==> config.mk <==
export PLATFORM = asap7
export DESIGN_NAME = serial_subtractor
export DESIGN_NICKNAME = d
export VERILOG_FILES = /design/src/rtl/serial_subtractor_pkg.sv /design/src/rtl/serial_subtractor_fs.sv /design/src/rtl/serial_subtractor.sv
export SDC_FILE = /design/constraint.sdc
export NUM_CORES = 1
export LEC_CHECK = 0
export BUFFER_PORTS_ARGS = -buffer_cell BUFx2_ASAP7_75t_R
export CAP_MARGIN = 0
export CORE_ASPECT_RATIO = 1.75
export CORE_MARGIN = 0.75
export CORE_UTILIZATION = 40
export CORNER = TC
export CTS_BUF_LIST = BUFx8_ASAP7_75t_R
export DETAILED_ROUTE_END_ITERATION = 10
export PLACE_DENSITY = 0.61
export SLEW_MARGIN = 10
export SYNTH_ARGS = -nofsm -noshare
export SYNTH_HDL_FRONTEND = slang
export SYNTH_SLANG_ARGS = --single-unit
==> constraint.sdc <==
# times in ps, capacitances in fF
create_clock -name clk -period 380 [get_ports clk]
set_input_delay 19 -clock clk [delete_from_list [all_inputs] [get_ports clk]]
set_output_delay 19 -clock clk [all_outputs]
set_load 3 [all_outputs]
==> src/rtl/serial_subtractor_pkg.sv <==
// Shared types for the bit-serial subtractor: FSM state encoding and the
// bit-counter width helper.
package serial_sub_pkg;

  typedef enum logic [1:0] {
    IDLE  = 2'd0,
    SHIFT = 2'd1,
    DONE  = 2'd2
  } sub_state_t;

  // The counter must hold values up to WIDTH.
  function automatic int CNT_W(input int width);
    return $clog2(width + 1);
  endfunction

endpackage

==> src/rtl/serial_subtractor_fs.sv <==
// One-bit full subtractor cell: d = x - y - bin, with borrow out.
module full_subtractor (
  input  logic x,
  input  logic y,
  input  logic bin,
  output logic d,
  output logic bout
);

  // Difference bit and borrow, purely combinational.
  always_comb begin
    d    = x ^ y ^ bin;
    bout = (~x & y) | (~(x ^ y) & bin);
  end

endmodule

==> src/rtl/serial_subtractor.sv <==
// Bit-serial two's-complement subtractor: diff = a - b - b_in, LSB first,
// one bit per clock through a single full-subtractor cell and a borrow flop.
// Optional macro SERIAL_SUBTRACTOR_OVF_EN adds a signed-overflow output ovf.
import serial_sub_pkg::*;

module serial_subtractor #(
  parameter int WIDTH = 4
) (
  input  logic             clk,
  input  logic             rst_n,
  input  logic             start,
  input  logic [WIDTH-1:0] a,
  input  logic [WIDTH-1:0] b,
  input  logic             b_in,
  output logic             busy,
  output logic             done,
  output logic [WIDTH-1:0] diff,
`ifdef SERIAL_SUBTRACTOR_OVF_EN
  output logic             ovf,
`endif
  output logic             b_out
);

  localparam int CW = CNT_W(WIDTH);

  sub_state_t       state_q, state_d;
  logic [WIDTH-1:0] a_sr_q, b_sr_q, diff_q;
  logic             borrow_q, bout_q;
  logic [CW-1:0]    cnt_q;
  logic             cell_d, cell_bout;
  logic             accept, last_bit;

`ifdef SERIAL_SUBTRACTOR_OVF_EN
  // MSBs must be captured at accept because the operand registers shift away.
  logic a_msb_q, b_msb_q, ovf_q;
`endif

  full_subtractor u_fs (
    .x    (a_sr_q[0]),
    .y    (b_sr_q[0]),
    .bin  (borrow_q),
    .d    (cell_d),
    .bout (cell_bout)
  );

  assign accept   = start && (state_q == IDLE || state_q == DONE);
  assign last_bit = (cnt_q == CW'(WIDTH - 1));

  // Next-state logic; DONE always leaves after one cycle.
  always_comb begin
    state_d = state_q;
    unique case (state_q)
      IDLE:    if (start) state_d = SHIFT;
      SHIFT:   if (last_bit) state_d = DONE;
      DONE:    state_d = start ? SHIFT : IDLE;
      default: state_d = IDLE;
    endcase
  end

  // State register.
  always_ff @(posedge clk or negedge rst_n) begin
    if (!rst_n) state_q <= IDLE;
    else        state_q <= state_d;
  end

  // Operand load on accept, then one bit per SHIFT cycle; results latch on the last bit.
  always_ff @(posedge clk or negedge rst_n) begin
    if (!rst_n) begin
      a_sr_q   <= '0;
      b_sr_q   <= '0;
      diff_q   <= '0;
      borrow_q <= 1'b0;
      bout_q   <= 1'b0;
      cnt_q    <= '0;
`ifdef SERIAL_SUBTRACTOR_OVF_EN
      a_msb_q  <= 1'b0;
      b_msb_q  <= 1'b0;
      ovf_q    <= 1'b0;
`endif
    end else if (accept) begin
      a_sr_q   <= a;
      b_sr_q   <= b;
      diff_q   <= '0;
      borrow_q <= b_in;
      cnt_q    <= '0;
`ifdef SERIAL_SUBTRACTOR_OVF_EN
      a_msb_q  <= a[WIDTH-1];
      b_msb_q  <= b[WIDTH-1];
`endif
    end else if (state_q == SHIFT) begin
      a_sr_q   <= a_sr_q >> 1;
      b_sr_q   <= b_sr_q >> 1;
      diff_q   <= {cell_d, diff_q[WIDTH-1:1]};
      borrow_q <= cell_bout;
      cnt_q    <= cnt_q + CW'(1);
      if (last_bit) begin
        bout_q <= cell_bout;
`ifdef SERIAL_SUBTRACTOR_OVF_EN
        // cell_d is the result MSB on the last bit.
        ovf_q  <= (a_msb_q != b_msb_q) && (cell_d != a_msb_q);
`endif
      end
    end
  end

  assign busy  = (state_q == SHIFT);
  assign done  = (state_q == DONE);
  assign diff  = diff_q;
  assign b_out = bout_q;
`ifdef SERIAL_SUBTRACTOR_OVF_EN
  assign ovf   = ovf_q;
`endif

endmodule

==> asap7_excerpts/config.mk <==
# Excerpt of asap7/config.mk
# The design's config.mk overrides what is set with ?=.
export DONT_USE_CELLS          = *x1p*_ASAP7* *xp*_ASAP7*
export DONT_USE_CELLS          += SDF* ICG*
export MIN_ROUTING_LAYER       ?= M2
export MIN_CLK_ROUTING_LAYER   ?= M4
export MAX_ROUTING_LAYER       ?= M7
==> asap7_excerpts/tech.lef <==
# Excerpt of asap7/lef/asap7_tech_1x_201209.lef
LAYER M1
  TYPE ROUTING ;
  DIRECTION VERTICAL ;
  PITCH 0.036 ;
  WIDTH 0.018 ;
END M1
LAYER M2
  TYPE ROUTING ;
  DIRECTION HORIZONTAL ;
  WIDTH 0.018 ;
  PITCH 0.045 0.036 ;
END M2
LAYER M3
  TYPE ROUTING ;
  DIRECTION VERTICAL ;
  PITCH 0.036 ;
  WIDTH 0.018 ;
END M3
LAYER M4
  TYPE ROUTING ;
  DIRECTION HORIZONTAL ;
  PITCH 0.048 ;
  WIDTH 0.024 ;
END M4
LAYER M5
  TYPE ROUTING ;
  DIRECTION VERTICAL ;
  PITCH 0.048 ;
  WIDTH 0.024 ;
END M5
LAYER M6
  TYPE ROUTING ;
  DIRECTION HORIZONTAL ;
  PITCH 0.064 ;
  WIDTH 0.032 ;
END M6
LAYER M7
  TYPE ROUTING ;
  DIRECTION VERTICAL ;
  PITCH 0.064 ;
  WIDTH 0.032 ;
  TYPE ROUTING ;
  DIRECTION VERTICAL ;
END M7
# Excerpt of asap7/lef/asap7sc7p5t_28_R_1x_220121a.lef
SITE asap7sc7p5t
  CLASS CORE ;
  SIZE 0.054 BY 0.270 ;
END asap7sc7p5t
==> asap7_excerpts/setRC.tcl <==
# Excerpt of asap7/setRC.tcl
# Resistance in kohm and capacitance in fF, per um of wire. Final timing uses extracted values instead.
set_layer_rc -layer M2 -resistance 4.62311E-02 -capacitance 1.84542E-01
set_layer_rc -layer M3 -resistance 3.63251E-02 -capacitance 1.53955E-01
set_layer_rc -layer M4 -resistance 2.03083E-02 -capacitance 1.89434E-01
set_layer_rc -layer M5 -resistance 1.93005E-02 -capacitance 1.71593E-01
set_layer_rc -layer M6 -resistance 1.18619E-02 -capacitance 1.76146E-01
set_layer_rc -layer M7 -resistance 1.25311E-02 -capacitance 1.47030E-01
set_wire_rc -signal -resistance 3.23151E-02 -capacitance 1.73323E-01
set_wire_rc -clock -resistance 5.13971E-02 -capacitance 1.44549E-01
==> asap7_excerpts/cells.lib <==
/* An excerpt, not the whole library; the values are those that the flow read. It holds, for a
   selection of cell families, the type with the most total area after synthesis of run 1. Some
   cells of the worst setup path after synthesis of run 1 are included. Some of that path's arcs
   have their delay table, with only the index points near the path's slews and loads. Where several
   tables fit an arc's edges, the slowest sets its delay; tables that set no delay on this path are
   left out. Further tables are examples, with their first few index points only. All files have the
   units and conditions of the first. Everything else is left out. */
/* asap7/lib/NLDM/asap7sc7p5t_AO_RVT_TT_nldm_211120.lib.gz */
library (asap7sc7p5t_AO_RVT_TT_nldm_211120) {
  delay_model : table_lookup;
  capacitive_load_unit (1,ff);
  leakage_power_unit : "1pW";
  time_unit : "1ps";
  voltage_unit : "1V";
  nom_temperature : 25;
  nom_voltage : 0.7;
  operating_conditions (PVT_0P7V_25C) {
    process : 1;
    temperature : 25;
    voltage : 0.7;
  }
  lu_table_template (delay_template_7x7_x1) {
    variable_1 : input_net_transition;
    variable_2 : total_output_net_capacitance;
  }
  power_lut_template (power_template_7x7_x1) {
    variable_1 : input_transition_time;
    variable_2 : total_output_net_capacitance;
  }
  cell (AO221x2_ASAP7_75t_R) {
    area : 0.16038;
    leakage_power () {
      value : 168.177;
    }
    pin (Y) {
      direction : output;
      function : "(A1 * A2) + (B1 * B2) + (C)";
      max_capacitance : 92.16;
      internal_power () {
        related_pin : "C";
        when : "(!A1 * !A2 * !B1 * !B2)";
        rise_power (power_template_7x7_x1) {
          index_1 ("5, 10");
          index_2 ("1.44, 2.88, 5.76");
          values ( \
            "0.165468, 0.172885, 0.180797", \
            "0.163479, 0.170505, 0.178638" \
          );
        }
      }
    }
    pin (A1) {
      direction : input;
      capacitance : 0.47135;
    }
    pin (A2) {
      direction : input;
      capacitance : 0.437134;
    }
    pin (B1) {
      direction : input;
      capacitance : 0.517559;
    }
    pin (B2) {
      direction : input;
      capacitance : 0.484716;
    }
    pin (C) {
      direction : input;
      capacitance : 0.481283;
    }
  }
  cell (AO32x2_ASAP7_75t_R) {
    area : 0.13122;
    pin (Y) {
      direction : output;
      function : "(A1 * A2 * A3) + (B1 * B2)";
      max_capacitance : 92.16;
      timing () {
        related_pin : "B1";
        timing_sense : positive_unate;
        timing_type : combinational;
        when : "(A1 * A2 * !A3 * B2)";
        cell_rise (delay_template_7x7_x1) {
          index_1 ("10, 20");
          index_2 ("1.44, 2.88, 5.76");
          values ( \
            "29.8177, 34.1495, 41.4104", \
            "32.9062, 37.3414, 44.5996" \
          );
        }
      }
    }
    pin (A1) {
      direction : input;
      capacitance : 0.508399;
    }
    pin (A2) {
      direction : input;
      capacitance : 0.416656;
    }
    pin (A3) {
      direction : input;
      capacitance : 0.463995;
    }
    pin (B1) {
      direction : input;
      capacitance : 0.444464;
    }
    pin (B2) {
      direction : input;
      capacitance : 0.401344;
    }
  }
}
/* asap7/lib/NLDM/asap7sc7p5t_INVBUF_RVT_TT_nldm_220122.lib.gz */
library (asap7sc7p5t_INVBUF_RVT_TT_nldm_211120) {
  lu_table_template (delay_template_7x7_x1) {
    variable_1 : input_net_transition;
    variable_2 : total_output_net_capacitance;
  }
  cell (BUFx6f_ASAP7_75t_R) {
    area : 0.1458;
    pin (Y) {
      direction : output;
      function : "A";
      max_capacitance : 184.32;
      timing () {
        related_pin : "A";
        timing_sense : positive_unate;
        timing_type : combinational;
        cell_rise (delay_template_7x7_x1) {
          index_1 ("10, 20");
          index_2 ("2.88, 5.76");
          values ( \
            "16.4199, 18.8364", \
            "19.7255, 22.1322" \
          );
        }
      }
    }
    pin (A) {
      direction : input;
      capacitance : 1.20287;
    }
  }
  cell (INVx1_ASAP7_75t_R) {
    area : 0.04374;
    leakage_power () {
      value : 51.1588;
    }
    pin (Y) {
      direction : output;
      function : "!A";
      max_capacitance : 46.08;
    }
    pin (A) {
      direction : input;
      capacitance : 0.619928;
    }
  }
}
/* asap7/lib/NLDM/asap7sc7p5t_OA_RVT_TT_nldm_211120.lib.gz */
library (asap7sc7p5t_OA_RVT_TT_nldm_211120) {
  lu_table_template (delay_template_7x7_x1) {
    variable_1 : input_net_transition;
    variable_2 : total_output_net_capacitance;
  }
  cell (OA21x2_ASAP7_75t_R) {
    area : 0.10206;
    pin (Y) {
      direction : output;
      function : "(A1 * B) + (A2 * B)";
      max_capacitance : 92.16;
      timing () {
        related_pin : "B";
        timing_sense : positive_unate;
        timing_type : combinational;
        when : "(A1 * !A2)";
        cell_rise (delay_template_7x7_x1) {
          index_1 ("20, 40, 80");
          index_2 ("1.44, 2.88");
          values ( \
            "25.2324, 28.9025", \
            "29.2952, 33.0099", \
            "35.3927, 39.2085" \
          );
        }
      }
    }
    pin (A1) {
      direction : input;
      capacitance : 0.554684;
    }
    pin (A2) {
      direction : input;
      capacitance : 0.584891;
    }
    pin (B) {
      direction : input;
      capacitance : 0.572654;
    }
  }
}
/* asap7/lib/NLDM/asap7sc7p5t_SEQ_RVT_TT_nldm_220123.lib */
library (asap7sc7p5t_SEQ_RVT_TT_nldm_220123) {
  lu_table_template (delay_template_7x7) {
    variable_1 : input_net_transition;
    variable_2 : total_output_net_capacitance;
  }
  power_lut_template (passive_power_template_7x1) {
    variable_1 : input_transition_time;
  }
  cell (DFFASRHQNx1_ASAP7_75t_R) {
    area : 0.37908;
    leakage_power () {
      value : 288.555;
    }
    pin (QN) {
      direction : output;
      function : "IQN";
      max_capacitance : 46.08;
      timing () {
        related_pin : "CLK";
        timing_sense : non_unate;
        timing_type : rising_edge;
        cell_fall (delay_template_7x7) {
          index_1 ("5, 10, 20");
          index_2 ("1.44, 2.88, 5.76, 11.52");
          values ( \
            "58.133, 67.2161, 80.6453, 102.26", \
            "59.8579, 68.9454, 82.3745, 103.994", \
            "63.2169, 72.3062, 85.7377, 107.359" \
          );
        }
      }
    }
    pin (CLK) {
      direction : input;
      capacitance : 0.462899;
      internal_power () {
        when : "(!D * !RESETN * !SETN * !QN)";
        rise_power (passive_power_template_7x1) {
          index_1 ("5, 10, 20");
          values ( \
            "0.267014, 0.264108, 0.259228" \
          );
        }
      }
    }
    pin (D) {
      direction : input;
      capacitance : 0.561679;
    }
    pin (RESETN) {
      direction : input;
      capacitance : 0.73979;
    }
    pin (SETN) {
      direction : input;
      capacitance : 1.07945;
    }
    ff (IQN,IQNN) {
      clear : "!SETN";
      clocked_on : "CLK";
      next_state : "!D";
      preset : "!RESETN";
    }
  }
}
/* asap7/lib/NLDM/asap7sc7p5t_SIMPLE_RVT_TT_nldm_211120.lib.gz */
library (asap7sc7p5t_SIMPLE_RVT_TT_nldm_211120) {
  cell (AND3x1_ASAP7_75t_R) {
    area : 0.08748;
    leakage_power () {
      value : 100.76;
    }
    pin (Y) {
      direction : output;
      function : "(A * B * C)";
      max_capacitance : 46.08;
    }
    pin (A) {
      direction : input;
      capacitance : 0.589755;
    }
    pin (B) {
      direction : input;
      capacitance : 0.553015;
    }
    pin (C) {
      direction : input;
      capacitance : 0.55229;
    }
  }
  cell (OR3x1_ASAP7_75t_R) {
    area : 0.08748;
    leakage_power () {
      value : 98.7865;
    }
    pin (Y) {
      direction : output;
      function : "(A) + (B) + (C)";
      max_capacitance : 46.08;
    }
    pin (A) {
      direction : input;
      capacitance : 0.591509;
    }
    pin (B) {
      direction : input;
      capacitance : 0.553062;
    }
    pin (C) {
      direction : input;
      capacitance : 0.553348;
    }
  }
}
Use of the excerpt's cells after synthesis of run 1:

Instances and area
* DFFASRHQNx1: number 19, area 7.203 um2
* AO221x2: number 5, area 0.802 um2
* AND3x1: number 9, area 0.787 um2
* INVx1: number 18, area 0.787 um2
* AO32x2: number 5, area 0.656 um2
* OR3x1: number 4, area 0.350 um2
* OA21x2: number 2, area 0.204 um2
* BUFx6f: number 1, area 0.146 um2
* types not in the excerpt (15): number 26, area 2.829 um2
* total: number 89, area 13.764 um2

Worst setup path after synthesis of run 1, arc by arc:

Ideal clock, no wire load.

* path kind: register to register
* clock arrival at the launching flip-flop: 0.0 ps

Arcs
* DFFASRHQNx1: arc CLK -> QN, edge in and out rise -> fall, input slew 0.0 ps, fanout 5, output load 4.60 fF, arc delay 73.5 ps, arrival at the output 73.5 ps
* NAND2x2: arc A -> Y, edge in and out fall -> rise, input slew 49.1 ps, fanout 6, output load 4.47 fF, arc delay 31.5 ps, arrival at the output 105.0 ps
* OA21x2: arc B -> Y, edge in and out rise -> rise, input slew 34.9 ps, fanout 2, output load 1.64 fF, arc delay 28.8 ps, arrival at the output 133.7 ps
* BUFx6f: arc A -> Y, edge in and out rise -> rise, input slew 14.2 ps, fanout 10, output load 4.81 fF, arc delay 19.4 ps, arrival at the output 153.2 ps
* AO32x2: arc B1 -> Y, edge in and out rise -> rise, input slew 11.5 ps, fanout 1, output load 0.56 fF, arc delay 27.6 ps, arrival at the output 180.8 ps

* arrival time: 180.8 ps
* data required time: 358.9 ps
* slack: 178.1 ps

==> results of run 1 <==
## layout by cell type (no fill, tap or decap), drive strengths merged
| master | n |
|---|---|
| AO32 | 6 |
| NOR2 | 1 |
| TIEHI | 19 |
| AND2 | 4 |
| AND3 | 9 |
| NAND2 | 2 |
| FA | 1 |
| INV | 21 |
| BUF | 22 |
| OA21 | 2 |
| OR5 | 1 |
| AO31 | 3 |
| DFFASRHQN | 19 |
| OR2 | 1 |
| AO21 | 5 |
| OR3 | 4 |
| AND4 | 1 |
| AO221 | 5 |
## routing by layer
layer  wire length, µm  GRT usage, %
M5                  15          3.40
M2                  85          11.9
M6                   0             0
M7                   0             0
M4                  14          1.26
M3                 126          11.7
## what timing repair did
item / 4_1_cts / 5_1_grt
hold buffers: 1 / 0
endpoints found under the hold margin: 19 / 0
setup buffers: 0 / 0
## sequential cells by signal (all words and copies together) (netlist names)
name and flops:
a_sr_q 4, diff 4, borrow_q 1, cnt_q 3, b_sr_q 4, b_out 1
state_q 2
## worst max path at each step
stage | from | cells after the start | end | slack (ps)
floorplan | state_q[0]$_DFFE_PN0P_ | 4 | diff[3]$_DFFE_PN0P_ | 178
CTS | state_q[0]$_DFFE_PN0P_ | 3 | busy | 100
finish | state_q[0]$_DFFE_PN0P_ | 3 | busy | 98
global route | state_q[0]$_DFFE_PN0P_ | 3 | busy | 90
detailed placement | state_q[0]$_DFFE_PN0P_ | 3 | a_sr_q[3]$_DFFE_PN0P_ | 135
global placement | state_q[0]$_DFFE_PN0P_ | 3 | b_out$_DFFE_PN0P_ | 138
## cells by family after synthesis
| kind of cell | Yosys count | synth area share (%) |
|---|---|---|
| buffers and inverters | 24 | 9.32 |
| and+or+nand+nor | 23 | 15.4 |
| AOI/OAI and AO/OA | 21 | 21.2 |
| DFF | 19 | 52.3 |
| adders and majority gates | 1 | 1.48 |
| other | 1 | 0.318 |
## power breakdown
part | internal [mW] | switching, mW
clock network | 0.0273 | 0.0182
registers | 0.0965 | 0.0239
logic | 0.0786 | 0.0730
## layout make-up
class	count	area share, %
clock buffers	3	2.96
clock inverters	1	0.246
inverters	20	5.09
multi-input cells	45	29.5
flip-flops and latches	19	40.6
well taps	56	9.20
tie cells	19	4.68
repair buffers	19	7.80
==> results.yml, run 1 <==
sta:
  worst_slew_pin_slew_ps: 115
  skew_ps: 1.63
  finalCriticalPeriod_ps: 282
  relSlewSlack_pct: 64.2
  hold_ws_ps: -0.478
  maxSlewViolCount: 0
  fin_tns_setup_ps: 0
  final-setup-viol-count: 0
  hold_viol: 3
  grt_setup_unrepaired: "false"
  max_freq_ghz: 3.54
  setup_ws_ps: 97.8
  period_share_pct: 74.3
floorplan:
  floorplan.core_area_um2: 33.5
  die_h_um: 9.26
  initial_core_util_pct: 41.1
  io_pins: 19
  rows: 28
  dieWidth_um: 5.93
  die_area_um2: 54.9
power_and_ir_drop:
  power.total_mw: 0.318
  leakagePower_nw: 9.98
  ir_worst_vdd_v: 0.00413
  power_density_nw_per_um2: 17900
clock_network:
  cts_max_level: 1
  cts-resized-gates: 0
  clk_latency_ps: 44
  clk_pin_slew_worst_paths_ps: 14
  cts.sink_count: 19
  cts_max_path_buffers: 2
  cts_made_buffers: 3
  cts-root-buf: "BUFx8"
  cts_tree: "done"
yosys:
  ys_ff_latch: 19
  netlist_instances: 89
  synth_most_common_cell: "DFFASRHQNx1"
  ys_top_cells_by_area: "DFFASRHQNx1 (52%), AO221x2 (5.8%), AND3x1 (5.7%), INVx1 (5.7%), AO31x2 (5.1%)"
  synth_top_area_cell: "DFFASRHQNx1"
  synth_area_um2: 13.8
  synth_flop_cell: "DFFASRHQNx1"
  synth_area_per_cell_um2: 0.155
  yosysSeqAreaShare_pct: 52.3
  yosys_warnings: 1
  synthArstFlopShare_pct: 100
  synth.distinct_cells: 23
  synth_common_cells: "DFFASRHQNx1 (19), INVx1 (18), AND3x1 (9)"
  yosysTopAreaCellShare_pct: 52.3
place:
  gp_congestion: 0.478
  placed_area_um2: 17.1
  dp_hpwl_um: 183
  place_ws_ps: 135
  numPortBuffers: 18
  dp_cells: 177
layout:
  fin_nets: 140
  n_fill_cell: 186
  utilization_pct: 53.0
  antenna_cells: 0
  fin_area_um2: 17.8
  area_delta_synth_final_pct: 29.0
  regArea_um2: 7.20
  multi_input_area_um2: 5.23
  drive_above_1_share_pct: 35.7
  stdcell_count: 182
critical_path:
  cp-end-kind: "primary output"
  crit_buf_inv: 2
  worstPathRequired_ps: 361
  crit_family: "flip-flops"
  path_cells: "INVx2 -> AND2x2 -> BUFx2"
  cpPeakStageDelay_ps: 104
  rr_endpoint: "b_out$_DFFE_PN0P_"
  cp_slowest_cell: "DFFASRHQNx1"
  critPathKind: "flip-flop to primary output"
  r2r-start: "state_q[0]$_DFFE_PN0P_"
  cp-start-kind: "flip-flop"
  r2r_setup_slack_ps: 131
  critPathMaxFanout: 15
  reg2reg_depth: 3
  arrival_ps: 263
route:
  post-route-drc-count: 0
  wl_per_cell_um: 1.32
  via_per_inst: 5.20
  via_count: 946
  dr.pass1.iters: 2
  wl_um: 241
  antenna_left: 0
  drt_iter0_markers: 15
grt:
  grt_pass1_wl_um: 400
  grt_pass1_vias: 958
  grt_start_max_net_pins: 20
  grt-ovfl-total: 0
  grt.total_usage_pct: 5.78
status:
  failed_checks: "negative hold slack"
  status: "finished, violations left"
run:
  max-cap-violations: 0
hold_path:
  holdCritPathClass: "input port to asynchronous set/reset pin"
Note: power is estimated with default switching activity, not from simulation.
==> inputs of run 2 (changes only) <==
- ABC_AREA: not set -> 1
- PLACE_DENSITY: 0.61 -> 0.62
- clock period: 380 -> 250 ps (I/O delays scaled with it)
==> run 2 against run 1 <==
Net effect: the flow now finishes without violations; power is 67% higher; clock skew decreased by 0.075 ps; sequential share of layout area shrank 4.9 points; critical path type unchanged; largest power group unchanged.
==> results.yml, run 2 <==
clock_network:
  postCtsSetupRepairBufs: 0
  cts_max_level: 1
  cts_max_path_buffers: 2
  cts-resized-gates: 0
  cts.sink_count: 19
  cts_tree: "done"
  clk_latency_ps: 44
  cts-root-buf: "BUFx8"
  clk_pin_slew_worst_paths_ps: 15
  cts_made_buffers: 3
yosys:
  synthArstFlopShare_pct: 100
  synth_flop_cell: "DFFASRHQNx1"
  synth.distinct_cells: 18
  yosysTopAreaCellShare_pct: 46.0
  synth_area_per_cell_um2: 0.149
  synth_most_common_cell: "INVx1"
  synth_top_area_cell: "DFFASRHQNx1"
  netlist_instances: 105
  synth_area_um2: 15.7
  ys_top_cells_by_area: "DFFASRHQNx1 (46%), NOR2x1 (7.8%), NAND2x1 (7.3%), INVx1 (5.6%), NAND2x2 (4.7%)"
  ys_ff_latch: 19
  yosys_warnings: 1
  synth_common_cells: "INVx1 (20), DFFASRHQNx1 (19), NOR2x1 (14)"
  yosysSeqAreaShare_pct: 46.0
layout:
  antenna_cells: 0
  multi_input_area_um2: 6.87
  regArea_um2: 7.20
  layout_commonest_cell: "BUFx2"
  fin_area_um2: 20.2
  area_delta_synth_final_pct: 28.9
  drive_above_1_share_pct: 25.8
  layout_common_cells: "BUFx2 (24), INVx1 (20), DFFASRHQNx1 (19), TIEHIx1 (19), NOR2x1 (14)"
  n_fill_cell: 235
  utilization_pct: 53.0
  fin_nets: 165
route:
  drt_iter0_markers: 29
  wl_per_cell_um: 1.21
  wl_um: 256
  antenna_left: 0
  via_per_inst: 4.61
  via_count: 973
  post-route-drc-count: 0
  dr.pass1.iters: 2
power_and_ir_drop:
  power_density_nw_per_um2: 26300
  ir_worst_vdd_v: 0.00972
  leakagePower_nw: 11.4
sta:
  fin_tns_setup_ps: 0
  maxSlewViolCount: 0
  max_freq_ghz: 4.30
  final-setup-viol-count: 0
  period_share_pct: 93.1
  grt_setup_unrepaired: "false"
  relSlewSlack_pct: 73.4
  worst_slew_pin_slew_ps: 85.2
  setup_ws_ps: 17.4
  skew_ps: 1.55
  finalCriticalPeriod_ps: 233
  hold_viol: 0
status:
  status: "completed"
floorplan:
  floorplan.core_area_um2: 38.1
  initial_core_util_pct: 41.1
  die_area_um2: 60.9
  rows: 30
  dieWidth_um: 6.23
  io_pins: 19
  die_h_um: 9.78
critical_path:
  worstPathRequired_ps: 238
  cp_slowest_cell: "DFFASRHQNx1"
  critPathKind: "flip-flop to primary output"
  arrival_ps: 220
  crit_buf_inv: 2
  crit_family: "flip-flops"
  path_cells: "INVx1 -> NOR2x2 -> BUFx2"
  critPathMaxFanout: 7
  cp-end-kind: "primary output"
  cpPeakStageDelay_ps: 83
  cp-start-kind: "flip-flop"
grt:
  grt_start_max_net_pins: 20
  grt-ovfl-total: 0
  grt_pass1_vias: 1052
  grt.total_usage_pct: 6.08
  grt_pass1_wl_um: 448
place:
  placed_area_um2: 19.2
  gp_congestion: 0.476
  numPortBuffers: 18
  dp_hpwl_um: 209
  place_ws_ps: 30.9
run:
  max-cap-violations: 0
hold_path:
  holdCritPathClass: "input port to flip-flop"
## run 2: what timing repair did
action / CTS / global route
endpoints found under the hold margin: 23 / 0
endpoints found under the setup margin: 0 / 0
hold buffers: 6 / 0
## run 2: final timing paths
check | from | endpoint | slack, ps | cells past startpoint
worst min-delay path | b[3] | b_sr_q[3]$_DFFE_PN0P_ | 5 | 4
max in group asynchronous | rst_n | a_sr_q[3]$_DFFE_PN0P_ | 220 | 3
min in group asynchronous | rst_n | b_sr_q[2]$_DFFE_PN0P_ | 9 | 3
worst max register to register | state_q[0]$_DFFE_PN0P_ | a_sr_q[2]$_DFFE_PN0P_ | 31 | 6
worst min register to register | diff[0]$_DFFE_PN0P_ | diff[0]$_DFFE_PN0P_ | 56 | 1
worst max-delay path | state_q[1]$_DFFE_PN0P_ | busy | 17 | 3
## run 2: power breakdown
part / switching [mW] / internal [mW] / total (mW)
combinational: 0.178 / 0.101 / 0.279
clock: 0.0300 / 0.0419 / 0.0719
sequential: 0.0370 / 0.143 / 0.181
total: 0.245 / 0.287 / 0.531
## run 2: cell families (layout without fill, tap and decap cells)
kind of cell	Yosys count	after routing	synth area share, %
buf+inv	23	51	9.87
fa+ha+maj	1	1	1.30
compound gates	16	16	12.5
simple gates	45	45	30.1
flops	19	19	46.0
other cells	1	19	0.279
## run 2: final cells by class
cell class	count	share of cell area [%]
Sequential cell	19	35.7
Clock inverter	1	0.289
Multi-Input combinational cell	62	34.0
Timing Repair Buffer	26	9.54
Tap cell	60	8.67
Clock buffer	3	2.60
Tie cell	19	4.12
Inverter	21	5.06
## run 2: worst min-delay path: stages
cell     delay, ps
BUFx2           15
BUFx2           17
INVx1            9
OAI22x1         10
## run 2: layer usage
layer  vias to the layer above  track usage [%]  routed length, µm  share of wire, %
M1                         392                -                  -                 -
M2                         536             12.2                 87                34
M3                          33             12.9                141                55
M4                          12             1.79                 16               6.3
M5                           0             2.53                 10               3.9
M6                           0                0                  0                 0
M7                           -                0                  0                 0
## run 2: stage by stage
| step | power (mW) | hold slack (ps) | instances |
|---|---|---|---|
| after floorplan | 0.439 | -8.66 | 123 |
| after global placement | 0.460 | 26.5 | 201 |
| after detailed placement | 0.464 | 27.3 | 201 |
| after CTS | 0.537 | 4.62 | 211 |
| after global routing | 0.558 | 5.02 | 211 |
| final | 0.531 | 4.65 | 211 |
==> inputs of run 3 (changes only) <==
- CORE_UTILIZATION: 40 -> 32
- PLACE_DENSITY: 0.62 -> 0.53
==> run 3 against run 2 <==
Net effect: hold slack lost 1.5 ps; via count up 0.62%; largest cell class unchanged; highest routed layer unchanged; register-to-register slack worse by 9.6 ps; sequential share of layout area is 0.51 points lower; clock power is essentially flat; first-iteration DRC count shrank 90%; cell count rose by 3.8%; non-clock buffer count unchanged; sequential cell count is the same; count of clock-buffer cells in the layout unchanged; fmax increased by 1.2%; sequential power about the same; critical path type unchanged.
==> results.yml, run 3 (synthesis gave the netlist of run 2 again) <==
status:
  status: "completed"
sta:
  max_freq_ghz: 4.35
  hold_ws_ps: 3.11
  maxSlewViolCount: 0
  relSlewSlack_pct: 72.0
  setup_ws_ps: 20.0
  grt_setup_unrepaired: "false"
  period_share_pct: 92.0
  hold_viol: 0
  skew_ps: 2.17
  final-setup-viol-count: 0
  worst_slew_pin_slew_ps: 89.5
  finalCriticalPeriod_ps: 230
  fin_tns_setup_ps: 0
critical_path:
  cp-end-kind: "primary output"
  worstPathRequired_ps: 238
  critPathMaxFanout: 7
  cp-start-kind: "flip-flop"
  r2r_setup_slack_ps: 22
  critPathKind: "flip-flop to primary output"
  r2r-start: "state_q[0]$_DFFE_PN0P_"
  rr_endpoint: "a_sr_q[0]$_DFFE_PN0P_"
  arrival_ps: 217
  reg2reg_depth: 7
layout:
  drive_above_1_share_pct: 25.8
  fin_nets: 165
  layout_commonest_cell: "BUFx2"
  area_delta_synth_final_pct: 30.7
  stdcell_count: 219
  antenna_cells: 0
  layout_common_cells: "BUFx2 (24), INVx1 (20), DFFASRHQNx1 (19), TIEHIx1 (19), NOR2x1 (14)"
place:
  place_ws_ps: 22.3
  dp_hpwl_um: 218
  dp_cells: 209
  numPortBuffers: 18
  gp_congestion: 0.473
route:
  dr.pass1.iters: 3
  via_per_inst: 4.47
  antenna_left: 0
  wl_m4_um: 12
  wl_m3_um: 155
  wl_per_cell_um: 1.18
  drt_iter0_markers: 3
  wl_um: 259
  wl_m2_um: 83
  post-route-drc-count: 0
  via_count: 979
clock_network:
  cts.sink_count: 19
  clk_pin_slew_worst_paths_ps: 15
  cts_made_buffers: 3
  clk_latency_ps: 45
  postCtsSetupRepairBufs: 0
  cts_max_level: 1
  cts-root-buf: "BUFx8"
  cts_max_path_buffers: 2
  cts_tree: "done"
grt:
  grt.m2_usage_pct: 9.25
  grt_util_m3_pct: 11.5
  grt_pass1_wl_um: 444
  grt-ovfl-total: 0
  gr-max-usage-layer: "M3"
  grt.total_usage_pct: 4.99
  grt_start_max_net_pins: 20
  grt_pass1_vias: 1054
  m4_usage_pct: 1.53
power_and_ir_drop:
  leakagePower_nw: 11.5
  power.total_mw: 0.534
  ir_worst_vdd_v: 0.00882
  power_density_nw_per_um2: 26100
floorplan:
  initial_core_util_pct: 32.6
  die_h_um: 10.8
  rows: 34
  floorplan.core_area_um2: 48.1
  die_area_um2: 73.0
  dieWidth_um: 6.79
  io_pins: 19
hold_path:
  holdCritPathClass: "input port to flip-flop"
  min_to: "b_sr_q[3]$_DFFE_PN0P_"
  min_from: "b[3]"
  hold_depth: 4
run:
  max-cap-violations: 0
[run 3: per-layer routing]
layer  vias to the layer above  part of all wire (%)
M1                         392                     -
M3                          27                    60
M5                           0                   3.1
M6                           0                     0
M2                         547                    32
M4                          13                   4.6
M7                           -                     0
[run 3: what timing repair did]
action,in CTS,in global routing
resized for setup,0,0
hold endpoints to repair,23,0
hold buffers,6,0
[run 3: final cells by class]
type | count | area [µm²]
tie | 19 | 0.831
fill | 276 | 27.6
tap | 68 | 1.98
clock inverter | 1 | 0.0583
multi-input combinational | 62 | 6.87
clock buffer | 3 | 0.525
sequential | 19 | 7.20
timing repair buffer | 26 | 1.98
inverter | 21 | 1.02
[run 3: how the worst max path moves through the flow]
stage | start | to
6_report | state_q[1]$_DFFE_PN0P_ | busy
5_1_grt | state_q[0]$_DFFE_PN0P_ | a_sr_q[0]$_DFFE_PN0P_
4_1_cts | state_q[1]$_DFFE_PN0P_ | busy
3_5_place_dp | state_q[0]$_DFFE_PN0P_ | a_sr_q[0]$_DFFE_PN0P_
3_3_place_gp | state_q[0]$_DFFE_PN0P_ | a_sr_q[0]$_DFFE_PN0P_
2_1_floorplan | state_q[1]$_DFFE_PN0P_ | a_sr_q[0]$_DFFE_PN0P_
[run 3: worst max-delay path: stages (launching register included)]
cell and delay, ps:
DFFASRHQNx1 83, INVx1 28, NOR2x2 28, BUFx2 33
[run 3: where the power goes]
| part | internal (mW) | total [mW] | switching (mW) |
|---|---|---|---|
| Clock | 0.0419 | 0.0721 | 0.0302 |
| Sequential | 0.143 | 0.182 | 0.0385 |
| Combinational | 0.104 | 0.280 | 0.176 |
| Total | 0.289 | 0.534 | 0.245 |
[run 3: stage by stage]
step | cell area, µm² | util (%)
finish | 20.5 | 42.6
global route | 20.5 | 42.6
CTS | 20.5 | 42.6
detailed placement | 19.4 | 40.4
global placement | 19.4 | 40.4
floorplan | 16.4 | -
